**src/rtl/multicycle_controller_if.sv**
```systemverilog
// Controller-side handshake and control bundle for the multicycle datapath.
// master = controller, slave = datapath/memories (or a testbench driving them).
interface multicycle_controller_if #(parameter int ALU_OP_W = 3);
  logic                run;
  logic [5:0]          instr;
  logic                imem_req, imem_ack;
  logic                mem_req, mem_we, mem_ack;
  logic                c_in, z_in;
  logic                ir_we, pc_we;
  logic [1:0]          pc_src;
  logic [ALU_OP_W-1:0] alu_op;
  logic                alu_src_const, rf_we;
  logic [1:0]          rf_src;
  logic                rf_rd2_rd, busy, error;

  modport master (
    input  run, instr, imem_ack, mem_ack, c_in, z_in,
    output imem_req, mem_req, mem_we, ir_we, pc_we, pc_src, alu_op,
           alu_src_const, rf_we, rf_src, rf_rd2_rd, busy, error
  );
  modport slave (
    output run, instr, imem_ack, mem_ack, c_in, z_in,
    input  imem_req, mem_req, mem_we, ir_we, pc_we, pc_src, alu_op,
           alu_src_const, rf_we, rf_src, rf_rd2_rd, busy, error
  );
endinterface

```
**src/rtl/multicycle_controller.sv**
```systemverilog
// Multicycle CPU control FSM: FETCH/DECODE/EXEC/MEM/ERROR with a bounded
// data-memory wait and sticky fault state.
module multicycle_controller #(
  parameter int ALU_OP_W    = 3,
  parameter int MEM_TIMEOUT = 15
) (
  input  logic                   clk,
  input  logic                   rst_n,
  multicycle_controller_if.master bus
);
  localparam int CNT_W = $clog2(MEM_TIMEOUT + 1);

  typedef enum logic [2:0] {S_FETCH, S_DECODE, S_EXEC, S_MEM, S_ERROR} state_t;

  state_t             state_q, state_d;
  logic [5:0]         opcode_q, opcode_d;
  logic               c_q, c_d, z_q, z_d;
  logic [CNT_W-1:0]   cnt_q, cnt_d;

  logic imem_req_c, ir_we_c, pc_we_c, alu_src_const_c, rf_we_c, rf_rd2_rd_c;
  logic mem_req_c, mem_we_c, busy_c, error_c;
  logic [1:0] pc_src_c, rf_src_c;

  // Class decode of the latched opcode
  logic is_r, is_i, is_sh, is_mem, is_br, is_jmp, mem_ld, mem_st, br_taken;
  assign is_r   = (opcode_q[5:4] == 2'b00);
  assign is_i   = (opcode_q[5:4] == 2'b01);
  assign is_sh  = (opcode_q[5:3] == 3'b100);
  assign is_mem = (opcode_q[5:3] == 3'b101);
  assign is_br  = (opcode_q[5:3] == 3'b110);
  assign is_jmp = (opcode_q[5:2] == 4'b1110);
  assign mem_ld = (opcode_q[2:1] == 2'b00);
  assign mem_st = (opcode_q[2:1] == 2'b01);

  always_comb begin
    case (opcode_q[2:1])
      2'b00:   br_taken = z_q;
      2'b01:   br_taken = ~z_q;
      2'b10:   br_taken = c_q;
      default: br_taken = ~c_q;
    endcase
  end

  always_ff @(posedge clk or negedge rst_n) begin
    if (!rst_n) begin
      state_q  <= S_FETCH;
      opcode_q <= '0;
      c_q      <= 1'b0;
      z_q      <= 1'b0;
      cnt_q    <= '0;
    end else begin
      state_q  <= state_d;
      opcode_q <= opcode_d;
      c_q      <= c_d;
      z_q      <= z_d;
      cnt_q    <= cnt_d;
    end
  end

  always_comb begin
    state_d = state_q;  opcode_d = opcode_q;
    c_d = c_q;  z_d = z_q;  cnt_d = cnt_q;
    imem_req_c = 1'b0;  ir_we_c = 1'b0;  pc_we_c = 1'b0;  pc_src_c = 2'b00;
    alu_src_const_c = 1'b0;  rf_we_c = 1'b0;  rf_src_c = 2'b00;
    rf_rd2_rd_c = 1'b0;  mem_req_c = 1'b0;  mem_we_c = 1'b0;
    busy_c = 1'b1;  error_c = 1'b0;
    case (state_q)
      S_FETCH: begin
        imem_req_c = bus.run;
        busy_c     = bus.run;
        if (bus.run && bus.imem_ack) begin
          ir_we_c  = 1'b1;
          opcode_d = bus.instr;
          state_d  = S_DECODE;
        end
      end
      S_DECODE: begin
        if (is_jmp) begin
          pc_we_c = 1'b1;  pc_src_c = 2'b10;  state_d = S_FETCH;
        end else if (is_br) begin
          pc_we_c = 1'b1;  pc_src_c = br_taken ? 2'b01 : 2'b00;  state_d = S_FETCH;
        end else if (is_r || is_i || is_sh) begin
          state_d = S_EXEC;
        end else if (is_mem && !opcode_q[2]) begin
          state_d = S_MEM;  cnt_d = '0;
        end else begin
          state_d = S_ERROR;
        end
      end
      S_EXEC: begin
        rf_we_c = 1'b1;  pc_we_c = 1'b1;
        alu_src_const_c = is_i;
        rf_src_c = is_sh ? 2'b10 : 2'b00;
        c_d = bus.c_in;  z_d = bus.z_in;
        state_d = S_FETCH;
      end
      S_MEM: begin
        mem_req_c = 1'b1;  alu_src_const_c = 1'b1;
        mem_we_c = mem_st;  rf_rd2_rd_c = mem_st;
        if (bus.mem_ack) begin
          pc_we_c = 1'b1;  rf_we_c = mem_ld;
          rf_src_c = mem_ld ? 2'b01 : 2'b00;
          state_d = S_FETCH;
        end else if (cnt_q == CNT_W'(MEM_TIMEOUT - 1)) begin
          state_d = S_ERROR;
        end else begin
          cnt_d = cnt_q + 1'b1;
        end
      end
      S_ERROR: error_c = 1'b1;
      default: state_d = S_ERROR;
    endcase
  end

  // Reset gates every output combinationally so requests drop without a clock
  assign bus.imem_req      = imem_req_c & rst_n;
  assign bus.ir_we         = ir_we_c & rst_n;
  assign bus.pc_we         = pc_we_c & rst_n;
  assign bus.pc_src        = pc_src_c & {2{rst_n}};
  assign bus.alu_op        = opcode_q[ALU_OP_W-1:0] & {ALU_OP_W{rst_n}};
  assign bus.alu_src_const = alu_src_const_c & rst_n;
  assign bus.rf_we         = rf_we_c & rst_n;
  assign bus.rf_src        = rf_src_c & {2{rst_n}};
  assign bus.rf_rd2_rd     = rf_rd2_rd_c & rst_n;
  assign bus.mem_req       = mem_req_c & rst_n;
  assign bus.mem_we        = mem_we_c & rst_n;
  assign bus.busy          = busy_c & rst_n;
  assign bus.error         = error_c & rst_n;
endmodule

```
**src/flat_wrapper.sv**
```systemverilog
// flat-port wrapper written by rule: the top's interface ports become plain ports
module multicycle_controller_flat 
#(
  parameter int ALU_OP_W    = 3,
  parameter int MEM_TIMEOUT = 15
)
  (clk, rst_n, bus_run, bus_instr, bus_imem_ack, bus_mem_ack, bus_c_in, bus_z_in, bus_imem_req, bus_mem_req, bus_mem_we, bus_ir_we, bus_pc_we, bus_pc_src, bus_alu_op, bus_alu_src_const, bus_rf_we, bus_rf_src, bus_rf_rd2_rd, bus_busy, bus_error);
  multicycle_controller_if #(.ALU_OP_W(ALU_OP_W)) bus_i ();
  input  logic clk;
  input  logic rst_n;
  input wire logic [$bits(bus_i.run)-1:0] bus_run;
  input wire logic [$bits(bus_i.instr)-1:0] bus_instr;
  input wire logic [$bits(bus_i.imem_ack)-1:0] bus_imem_ack;
  input wire logic [$bits(bus_i.mem_ack)-1:0] bus_mem_ack;
  input wire logic [$bits(bus_i.c_in)-1:0] bus_c_in;
  input wire logic [$bits(bus_i.z_in)-1:0] bus_z_in;
  output wire logic [$bits(bus_i.imem_req)-1:0] bus_imem_req;
  output wire logic [$bits(bus_i.mem_req)-1:0] bus_mem_req;
  output wire logic [$bits(bus_i.mem_we)-1:0] bus_mem_we;
  output wire logic [$bits(bus_i.ir_we)-1:0] bus_ir_we;
  output wire logic [$bits(bus_i.pc_we)-1:0] bus_pc_we;
  output wire logic [$bits(bus_i.pc_src)-1:0] bus_pc_src;
  output wire logic [$bits(bus_i.alu_op)-1:0] bus_alu_op;
  output wire logic [$bits(bus_i.alu_src_const)-1:0] bus_alu_src_const;
  output wire logic [$bits(bus_i.rf_we)-1:0] bus_rf_we;
  output wire logic [$bits(bus_i.rf_src)-1:0] bus_rf_src;
  output wire logic [$bits(bus_i.rf_rd2_rd)-1:0] bus_rf_rd2_rd;
  output wire logic [$bits(bus_i.busy)-1:0] bus_busy;
  output wire logic [$bits(bus_i.error)-1:0] bus_error;
  assign bus_i.run = bus_run;
  assign bus_i.instr = bus_instr;
  assign bus_i.imem_ack = bus_imem_ack;
  assign bus_i.mem_ack = bus_mem_ack;
  assign bus_i.c_in = bus_c_in;
  assign bus_i.z_in = bus_z_in;
  assign bus_imem_req = bus_i.imem_req;
  assign bus_mem_req = bus_i.mem_req;
  assign bus_mem_we = bus_i.mem_we;
  assign bus_ir_we = bus_i.ir_we;
  assign bus_pc_we = bus_i.pc_we;
  assign bus_pc_src = bus_i.pc_src;
  assign bus_alu_op = bus_i.alu_op;
  assign bus_alu_src_const = bus_i.alu_src_const;
  assign bus_rf_we = bus_i.rf_we;
  assign bus_rf_src = bus_i.rf_src;
  assign bus_rf_rd2_rd = bus_i.rf_rd2_rd;
  assign bus_busy = bus_i.busy;
  assign bus_error = bus_i.error;
  multicycle_controller #(.ALU_OP_W(ALU_OP_W), .MEM_TIMEOUT(MEM_TIMEOUT)) u_core (.clk(clk), .rst_n(rst_n), .bus(bus_i));
endmodule
```
**config.mk**
```make
export PLATFORM = asap7
export DESIGN_NAME = multicycle_controller_flat
export DESIGN_NICKNAME = d
export VERILOG_FILES = /design/src/rtl/multicycle_controller_if.sv /design/src/rtl/multicycle_controller.sv /design/src/flat_wrapper.sv
export SDC_FILE = /design/constraint.sdc
export NUM_CORES = 1
export LEC_CHECK = 0
export BUFFER_PORTS_ARGS = -buffer_cell BUFx3_ASAP7_75t_R
export CAP_MARGIN = 20
export CORE_ASPECT_RATIO = 1.5
export CORE_MARGIN = 1
export CORE_UTILIZATION = 30
export CORNER = WC
export DETAILED_ROUTE_END_ITERATION = 7
export GPL_TIMING_DRIVEN = 0
export PLACE_DENSITY = 0.62
export SYNTH_ARGS = -nofsm -noshare
export SYNTH_HDL_FRONTEND = slang
export SYNTH_SLANG_ARGS = --single-unit
```
**constraint.sdc**
```tcl
# times in ps, capacitances in fF
create_clock -name clk -period 320 [get_ports clk]
set_input_delay 48 -clock clk [delete_from_list [all_inputs] [get_ports clk]]
set_output_delay 48 -clock clk [all_outputs]
set_load 10 [all_outputs]
```
==> impl_metrics.json, run 1 <==
{
  "fin_nets": 216,
  "worstPathRequired_ps": 272,
  "grt_usage_pct": 5.723,
  "cp_num_buf_inv": 4,
  "start_util_pct": 30.65,
  "grt_pass1_wl_um": 592,
  "ios": 30,
  "place_ws_ps": -97.47,
  "drv_cap": 0,
  "clkTransAtPathRegs_ps": 50,
  "setup_slack_ps": -136.1,
  "crit_chain": "INVx2, AND3x1, BUFx6f, AND2x6, AND3x4, BUFx12f, BUFx12f",
  "drt_iter0_markers": 26,
  "cts_buffers": 3,
  "wl_m3_um": 225,
  "finalPower_uw": 68.26,
  "crit_path_end_kind": "primary output",
  "cp-start-kind": "register",
  "core.rowCount": 31,
  "port_buffers": 29,
  "finalSetupViolations": 28,
  "crit_top_cell": "BUFx12f",
  "rsz0062_at_grt": "yes",
  "slew_headroom_pct": 67.77,
  "drt-m2-wl_um": 113,
  "drive_gt1_share_pct": 58.91,
  "gp_congestion": 0.4790,
  "tightest_slew_ps": 103.2,
  "critical_path_class": "register to primary output",
  "critPathSlowestCell": "DFFASRHQNx1",
  "root_buffer": "BUFx2",
  "p_switching_uw": 23.06,
  "instances_no_fill": 264,
  "synth.cell_area_um2": 14.41,
  "m4_length_um": 15,
  "skew_ps": 7.852,
  "cpPeakStageDelay_ps": 109,
  "layout_min_cycle_time_ps": 456.1,
  "vias_per_cell": 5.148,
  "ys_seq_area_share_pct": 39.47,
  "power_leakage_nw": 492.3,
  "dp_cells": 218,
  "seqPwrFrac_pct": 44.8,
  "grt_overflow": 0,
  "die_x_um": 7.657,
  "power_frac_comb_pct": 19.3,
  "wl_per_cell_um": 1.402,
  "status": "finished, violations left",
  "dr.pass1.iters": 2,
  "p_int_uw": 44.70,
  "sw_frac_of_total_pct": 33.79,
  "die_y_um": 10.49,
  "synth.distinct_cells": 28,
  "hold_violations": 0,
  "crit_family": "simple AND/OR/NAND/NOR gates",
  "p_clk_share_pct": 36.0,
  "grt_max_degree": 16,
  "path_max_fanout": 5,
  "min_path_type": "input port to register",
  "top_layer": "M5",
  "hold-worst-slack_ps": 5.943,
  "grt_pass1_vias": 1409,
  "powerDensity_nw_per_um2": 2607,
  "arrival_ps": 408,
  "synth_area_per_cell_um2": 0.1275,
  "syn_to_final_growth_pct": 81.78,
  "fmax_mhz": 2192,
  "drtAntennaViolNets": 0,
  "htreeDepth": 1,
  "yosysWarnings": 1,
  "synthCells": 113,
  "drv_slew": 0,
  "clock_latency_ps": 67,
  "finalWirelength_um": 370,
  "diodes": 0,
  "ir_drop_mv": 2.081,
  "cts_tree": "built",
  "die_area_um2": 80.29,
  "cts_sinks": 15,
  "dp_hpwl_um": 254.8,
  "n_fill_cell": 261,
  "violations": "setup timing",
  "drc": 0,
  "synth-seq-cells": 15,
  "period_share_pct": 142.5,
  "coreArea_um2": 47.01,
  "num_vias": 1359,
  "clockBufferDepth": 2
}
[flip-flops by register name, indices dropped and copies added (netlist names)]
name,flops
u_core.state_q,3
u_core.opcode_q,6
u_core.c_q,1
u_core.cnt_q,4
u_core.z_q,1
[synthesized netlist by cell type]
master	n	area, µm²
AND2x2	6	0.5249
AND2x4	1	0.1458
AND3x1	11	0.9623
AND3x4	1	0.2041
AND4x1	6	0.6124
AND5x1	3	0.3499
AO21x1	13	1.137
AO21x2	1	0.1021
AO32x1	3	0.3499
AOI22x1	1	0.1458
BUFx2	3	0.2187
BUFx5	1	0.1166
BUFx6f	2	0.2916
DFFASRHQNx1	15	5.686
INVx1	16	0.6998
INVx3	2	0.1458
NAND2x1	3	0.2624
NOR2x1	10	0.8748
OA211x2	1	0.1166
OA21x2	5	0.5103
OAI22x1	1	0.1458
OR2x2	1	0.08748
OR2x4	1	0.1166
OR3x1	2	0.1750
OR4x1	1	0.1021
OR5x1	1	0.1166
TIEHIx1	1	0.04374
XNOR2x2	1	0.1604
[cell families (layout without fill, tap and decap cells)]
kind of cell | after synthesis | in the layout | share of synthesized area, %
and+or+nand+nor | 47 | 47 | 31.48
other | 1 | 15 | 0.3036
buffers and inverters | 24 | 99 | 10.22
DFF | 15 | 15 | 39.47
AOI/OAI and AO/OA | 25 | 25 | 17.41
xor gates and xnor gates | 1 | 1 | 1.113
[power by group through the flow]
stage	logic, mW	registers, mW	clock network (mW)
after global placement	0.0110	0.0316	0
after floorplan	0.00547	0.0316	0
after detailed placement	0.0110	0.0316	0
after CTS	0.0128	0.0306	0.0251
after global routing	0.0137	0.0305	0.0265
final	0.0131	0.0306	0.0246
[placed cells by master, fill, tap and decap left out, types with 3 or more instances in the layout]
master and count:
AND2x2 5, AND3x1 6, AND3x4 6, AND4x1 4, AO21x1 13, AO32x1 3
BUFx12f 6, BUFx2 30, BUFx3 24, BUFx6f 19, DFFASRHQNx1 15, INVx1 9
INVx2 7, NAND2x1 3, NOR2x1 7, NOR2x2 3, OA21x2 5, TIEHIx1 15
[what timing repair did]
action	CTS	global route
hold buffers	6	1
setup buffers	33	8
hold endpoints to repair	20	1
pin swaps	16	8
setup endpoints to repair	29	30
cloned	1	0
resized for setup	54	13
[worst paths after layout]
path,cells after the start,slack [ps],from,endpoint
min in group asynchronous,2,17,rst_n,u_core.state_q[2]
max in group asynchronous,2,261,rst_n,u_core.z_q
min reg2reg,2,111,u_core.c_q,u_core.c_q
max,7,-136,u_core.state_q[0],bus_rf_rd2_rd
max reg2reg,11,-116,u_core.state_q[0],u_core.cnt_q[3]
min,2,6,bus_c_in,u_core.c_q
[worst reg2reg max path, stage by stage, from the launching register on]
cell	delay [ps]
DFFASRHQNx1	109
INVx2	29
BUFx2	33
BUFx3	23
BUFx3	22
BUFx3	22
BUFx3	21
BUFx3	22
BUFx3	23
AND5x1	51
AO32x1	36
AO21x1	25
[through the flow]
| step | instance area, µm² | util (%) | setup TNS [ps] |
|---|---|---|---|
| final | 26.19 | 55.71 | -2403 |
| after global routing | 26.19 | 55.71 | -2688 |
| after CTS | 25.22 | 53.66 | -2162 |
| after detailed placement | 20.27 | 43.11 | -1092 |
| after global placement | 20.27 | 43.11 | -1022 |
| after floorplan | 15.92 | - | -605.8 |
[final cells by class]
class	instances	area (µm²)	area share, %
plain buffers	6	0.9769	3.731
clock buffers	3	0.2187	0.8352
clock inverters	1	0.08748	0.3341
inverters	18	0.9477	3.619
multi-input cells	73	8.252	31.51
flip-flops and latches	15	5.686	21.71
well taps	62	1.808	6.904
tie cells	15	0.6561	2.506
repair buffers	71	7.552	28.84
[layer usage]
layer	track usage [%]	vias up
M1	-	550
M2	9.031	731
M3	14.73	56
M4	1.187	22
M5	2.041	0
M6	0	0
M7	0	-
(Power assumes the default switching activity.)
==> inputs of run 2 (changes only) <==
BUFFER_PORTS_ARGS = -buffer_cell BUFx2_ASAP7_75t_R   (was -buffer_cell BUFx3_ASAP7_75t_R)
==> run 2 against run 1 <==
  * The run still ends with setup timing unresolved
  * Critical path depth unchanged
  * Worst setup slack gained 13 ps
  * Maximum frequency increased by 3.0%
  * Hold slack improved by 1.0 ps
  * Die area unchanged
  * Sequential share of layout area is 0.96 points lower
  * Core utilization increased by 2.6 points
  * Clock-buffer cell count is 1 higher
  * Critical path type unchanged
  * Critical endpoint is now bus_pc_we
==> impl_metrics.json, run 2 (same netlist as run 1, synthesis figures left out) <==
{
  "drt_iter0_markers": 17,
  "dp_hpwl_um": 258.5,
  "place_area_um2": 19.84,
  "drc": 0,
  "rsz0062_at_grt": "yes",
  "die_area_um2": 80.29,
  "layout_min_cycle_time_ps": 442.8,
  "drv_cap": 0,
  "grt_pass1_vias": 1359,
  "path_max_fanout": 3,
  "cts_sinks": 15,
  "power_leakage_nw": 547.3,
  "vias_per_cell": 5.197,
  "period_share_pct": 138.4,
  "core.rowCount": 31,
  "crit_path_end_kind": "primary output",
  "num_vias": 1372,
  "setup_slack_ps": -122.8,
  "clkTransAtPathRegs_ps": 48,
  "grt_max_degree": 16,
  "die_y_um": 10.49,
  "mostFrequentLayoutCell": "BUFx2",
  "root_buffer": "BUFx2",
  "largest_reg_flops": 6,
  "hold_path_depth": 2,
  "wl_per_cell_um": 1.489,
  "top_regs": "u_core.opcode_q: 6 flops, u_core.cnt_q: 4 flops, u_core.state_q: 3 flops",
  "gp_congestion": 0.4824,
  "cts_tree": "built",
  "ir_drop_mv": 1.640,
  "hold-worst-slack_ps": 6.973,
  "fin_nets": 216,
  "cts_buffers": 3,
  "die_x_um": 7.657,
  "finalSetupViolations": 29,
  "clockBufferDepth": 2,
  "slew_headroom_pct": 64.28,
  "diodes": 0,
  "finalWirelength_um": 393,
  "min_path_type": "input port to register",
  "drive_gt1_share_pct": 60.89,
  "grt_pass1_wl_um": 599,
  "fmax_mhz": 2259,
  "start_util_pct": 30.65,
  "drv_slew": 0,
  "drtAntennaViolNets": 0,
  "ios": 30,
  "hold_violations": 0,
  "powerDensity_nw_per_um2": 2757,
  "dr.pass1.iters": 2,
  "arrival_ps": 395,
  "syn_to_final_growth_pct": 90.18,
  "violations": "setup timing",
  "layout_common_cells": "BUFx2 (37), BUFx6f (28), DFFASRHQNx1 (15), TIEHIx1 (15), AO21x1 (13)",
  "grt_usage_pct": 5.910,
  "htreeDepth": 1,
  "clock_latency_ps": 66,
  "port_buffers": 29,
  "largest-register": "u_core.opcode_q",
  "tightest_slew_ps": 114.3,
  "critical_path_class": "register to primary output",
  "skew_ps": 7.798,
  "grt_overflow": 0,
  "worst-r2r-cell-count": 9,
  "coreArea_um2": 47.01,
  "status": "finished, violations left",
  "worstPathRequired_ps": 272,
  "final_area_um2": 27.40,
  "cp-start-kind": "register"
}
## run 2: cell count changes in the layout (fill, tap and decap cells not counted), moves of 2 or more
cell	before	now
BUFx3	24	8
BUFx6f	19	28
BUFx2	30	37
AND3x1	6	4
AND3x4	6	8
INVx2	7	5
## run 2: path summary, 6_finish.rpt
check	startpoint	endpoint	slack, ps
max in group asynchronous	rst_n	u_core.c_q	259
hold / removal	bus_instr[2]	u_core.opcode_q[2]	7
min in group asynchronous	rst_n	u_core.cnt_q[3]	21
hold reg to reg	u_core.z_q	u_core.z_q	110
setup reg to reg	u_core.state_q[2]	u_core.opcode_q[3]	-78
setup / recovery	u_core.state_q[0]	bus_pc_we	-123
## run 2: what timing repair did
action                     CTS  global route
resized for setup           82            31
hold buffers                 1             4
pin swaps                   20            10
setup endpoints to repair   30            32
cloned                       1             0
hold endpoints to repair    15             4
setup buffers               27            13
## run 2: stage by stage
stage	util [%]	power [mW]	setup WS [ps]	instances	TNS, ps
floorplan	-	0.03710	-92.51	127	-605.8
global placement	42.21	0.04157	-106.5	218	-1294
detailed placement	42.21	0.04162	-109.4	218	-1375
CTS	54.06	0.07517	-126.2	251	-2013
global route	58.28	0.07821	-136.4	264	-2491
finish	58.28	0.07552	-122.8	264	-2185
## run 2: report_power, final
| group | internal, mW | switching [mW] |
|---|---|---|
| combinational | 0.00456 | 0.00733 |
| clock | 0.0177 | 0.0148 |
| sequential | 0.0305 | 0 |
| total | 0.0528 | 0.0221 |
## run 2: cell type report
class	count	area [µm²]
timing repair buffer	73	8.340
fill	250	19.61
multi-input combinational	73	8.777
tie	15	0.6561
tap	62	1.808
sequential	15	5.686
inverter	18	0.9477
buffer	4	0.7582
clock buffer	4	0.4228
## run 2: metal layers
layer	GRT usage, %	vias up	wire [µm]	share of wire [%]
M3	14.92	75	239	61
M2	9.407	724	112	28
M4	1.393	23	23	5.9
M7	0	-	0	0
M5	2.245	0	18	4.6
M1	-	550	-	-
M6	0	0	0	0
## run 2: critical path, stage by stage, from the launching register on
cell and delay (ps):
DFFASRHQNx1 108, INVx2 27, BUFx6f 29, AND5x2 53, AOI22x1 25, INVx1 16
OA21x2 33, BUFx6f 34
==> inputs of run 3 (changes only) <==
--- a/constraint.sdc
+++ b/constraint.sdc
@@ -4,2 +4,2 @@
 set_output_delay 48 -clock clk [all_outputs]
-set_load 10 [all_outputs]
+set_load 2 [all_outputs]
==> run 3 against run 2 <==
  * The run still ends with setup timing unresolved
  * Core utilization fell by 4.5 points
  * Sequential share of layout area is 1.7 points higher
  * Sequential power about the same
  * Clock skew shrank 3.3 ps
  * Clock-buffer cell count is the same
  * Critical path depth unchanged
  * Via count is 1.8% higher
  * Die area stayed put
  * Worst setup slack improved by 4.7 ps
  * Final area is 7.7% lower
  * Critical path type unchanged
==> impl_metrics.json, run 3 (same netlist as run 1, synthesis figures left out) <==
{
  "worstPathRequired_ps": 272,
  "multi_input_area_um2": 8.077,
  "status": "finished, violations left",
  "path_max_fanout": 4,
  "period_share_pct": 136.9,
  "grt_pass1_wl_um": 604,
  "seqPwrFrac_pct": 48.7,
  "drc": 0,
  "drtAntennaViolNets": 0,
  "finalPower_uw": 62.78,
  "largest_reg_flops": 6,
  "violations": "setup timing",
  "crit_path_end_kind": "primary output",
  "min_path_type": "input port to register",
  "layout_common_cells": "BUFx2 (41), BUFx6f (26), DFFASRHQNx1 (15), TIEHIx1 (15), AO21x1 (13)",
  "die_y_um": 10.49,
  "dp_hpwl_um": 250.9,
  "wl_m3_um": 225,
  "ff_latch_area_um2": 5.686,
  "fmax_mhz": 2283,
  "grt_usage_pct": 5.793,
  "power_leakage_nw": 461.2,
  "tightest_slew_ps": 102.8,
  "power_frac_comb_pct": 13.4,
  "powerDensity_nw_per_um2": 2483,
  "die_x_um": 7.657,
  "die_area_um2": 80.29,
  "fin_nets": 215,
  "rsz0062_at_grt": "yes",
  "layout_min_cycle_time_ps": 438.0,
  "p_switching_uw": 18.34,
  "cts_tree": "built",
  "critical_path_class": "register to primary output",
  "cpPeakStageDelay_ps": 111,
  "top_layer": "M5",
  "drt_iter0_markers": 26,
  "core.rowCount": 31,
  "port_buffers": 29,
  "drive_gt1_share_pct": 56.72,
  "root_buffer": "BUFx2",
  "critPathSlowestCell": "DFFASRHQNx1",
  "diodes": 0,
  "ios": 30,
  "final_core_util_pct": 53.78,
  "htreeDepth": 1,
  "grt_max_degree": 16,
  "sw_frac_of_total_pct": 29.21,
  "p_clk_share_pct": 37.8,
  "n_fill_cell": 229,
  "rrSetupSlack_ps": -69,
  "largest-register": "u_core.opcode_q",
  "drv_slew": 0,
  "setup_slack_ps": -118.0,
  "hold-worst-slack_ps": 6.023,
  "dr.pass1.iters": 2,
  "drv_cap": 0,
  "crit_chain": "INVx2, AND3x1, BUFx6f, AND2x4, AND3x4, BUFx6f, BUFx6f",
  "wl_per_cell_um": 1.426,
  "dp_cells": 218,
  "syn_to_final_growth_pct": 75.51,
  "num_vias": 1397,
  "vias_per_cell": 5.312,
  "gp_congestion": 0.4823,
  "cp-start-kind": "register",
  "hold_violations": 0,
  "mostFrequentLayoutCell": "BUFx2",
  "clkTransAtPathRegs_ps": 42,
  "arrival_ps": 390,
  "grt_pass1_vias": 1411,
  "top_regs": "u_core.opcode_q: 6 flops, u_core.cnt_q: 4 flops, u_core.state_q: 3 flops",
  "cts_sinks": 15,
  "clock_latency_ps": 64,
  "skew_ps": 4.540,
  "crit_top_cell": "BUFx6f",
  "p_int_uw": 43.98,
  "instances_no_fill": 263,
  "finalWirelength_um": 375,
  "slew_headroom_pct": 67.86,
  "m4_length_um": 29,
  "start_util_pct": 30.65,
  "finalSetupViolations": 27,
  "cts_buffers": 3,
  "ir_drop_mv": 1.939,
  "clockBufferDepth": 2,
  "drt-m2-wl_um": 107,
  "coreArea_um2": 47.01,
  "grt_overflow": 0
}
==> run 3: changes by cell type in the layout (fill, tap and decap cells not counted), moves of 2 or more <==
| cell | delta |
|---|---|
| AND3x1 | +4 |
| AND3x4 | -4 |
| AND4x1 | +2 |
| AND4x2 | -2 |
| BUFx12f | -6 |
| BUFx2 | +4 |
| BUFx3 | +3 |
| BUFx6f | -2 |
==> run 3: layout make-up <==
cell class / instances / area share [%]
Buffer: 5 / 3.114
Clock buffer: 4 / 1.153
Inverter: 18 / 3.749
Multi-Input combinational cell: 73 / 31.95
Sequential cell: 15 / 22.49
Tap cell: 62 / 7.151
Tie cell: 15 / 2.595
Timing Repair Buffer: 71 / 27.80
==> run 3: what timing repair did <==
item	in CTS	in global routing
endpoints found under the hold margin	15	0
setup buffers	41	10
pin swaps	17	14
hold buffers	1	0
gates cloned	1	0
setup endpoints to repair	29	31
gates resized for setup	55	22
==> run 3: path summary, 6_finish.rpt <==
path | from | to | depth (start not counted)
max | u_core.state_q[1] | bus_rf_rd2_rd | 7
min | bus_instr[4] | u_core.opcode_q[4] | 2
max reg2reg | u_core.state_q[2] | u_core.cnt_q[0] | 7
min reg2reg | u_core.z_q | u_core.z_q | 2
max in group asynchronous | rst_n | u_core.opcode_q[3] | 2
min in group asynchronous | rst_n | u_core.cnt_q[0] | 2
==> run 3: per-stage QoR <==
step | setup WS (ps) | cell area (µm²) | TNS, ps
finish | -118.0 | 25.28 | -2094
global route | -126.3 | 25.28 | -2303
CTS | -111.5 | 24.20 | -1854
detailed placement | -78.28 | 19.29 | -922.5
global placement | -74.38 | 19.29 | -839.6
floorplan | -49.55 | 15.37 | -330.6
==> run 3: critical path, delay by kind of cell (launching register included) <==
kind	cells	cell delay [ps]
and+or+nand+nor	3	113
DFF	1	111
buffers and inverters	4	100
==> run 3: power by group through the flow <==
stage	clock [mW]	sequential, mW	combinational [mW]
final	0.0238	0.0306	0.00842
after global routing	0.0254	0.0306	0.00888
after CTS	0.0241	0.0306	0.00821
after detailed placement	0	0.0316	0.00739
after global placement	0	0.0316	0.00734
after floorplan	0	0.0316	0.00292
==> run 3: per-layer routing <==
metal  vias up  track usage [%]
M4          22            1.548
M6           0                0
M2         743            9.873
M7           -                0
M3          84            14.17
M5           0            1.939
M1         548                -
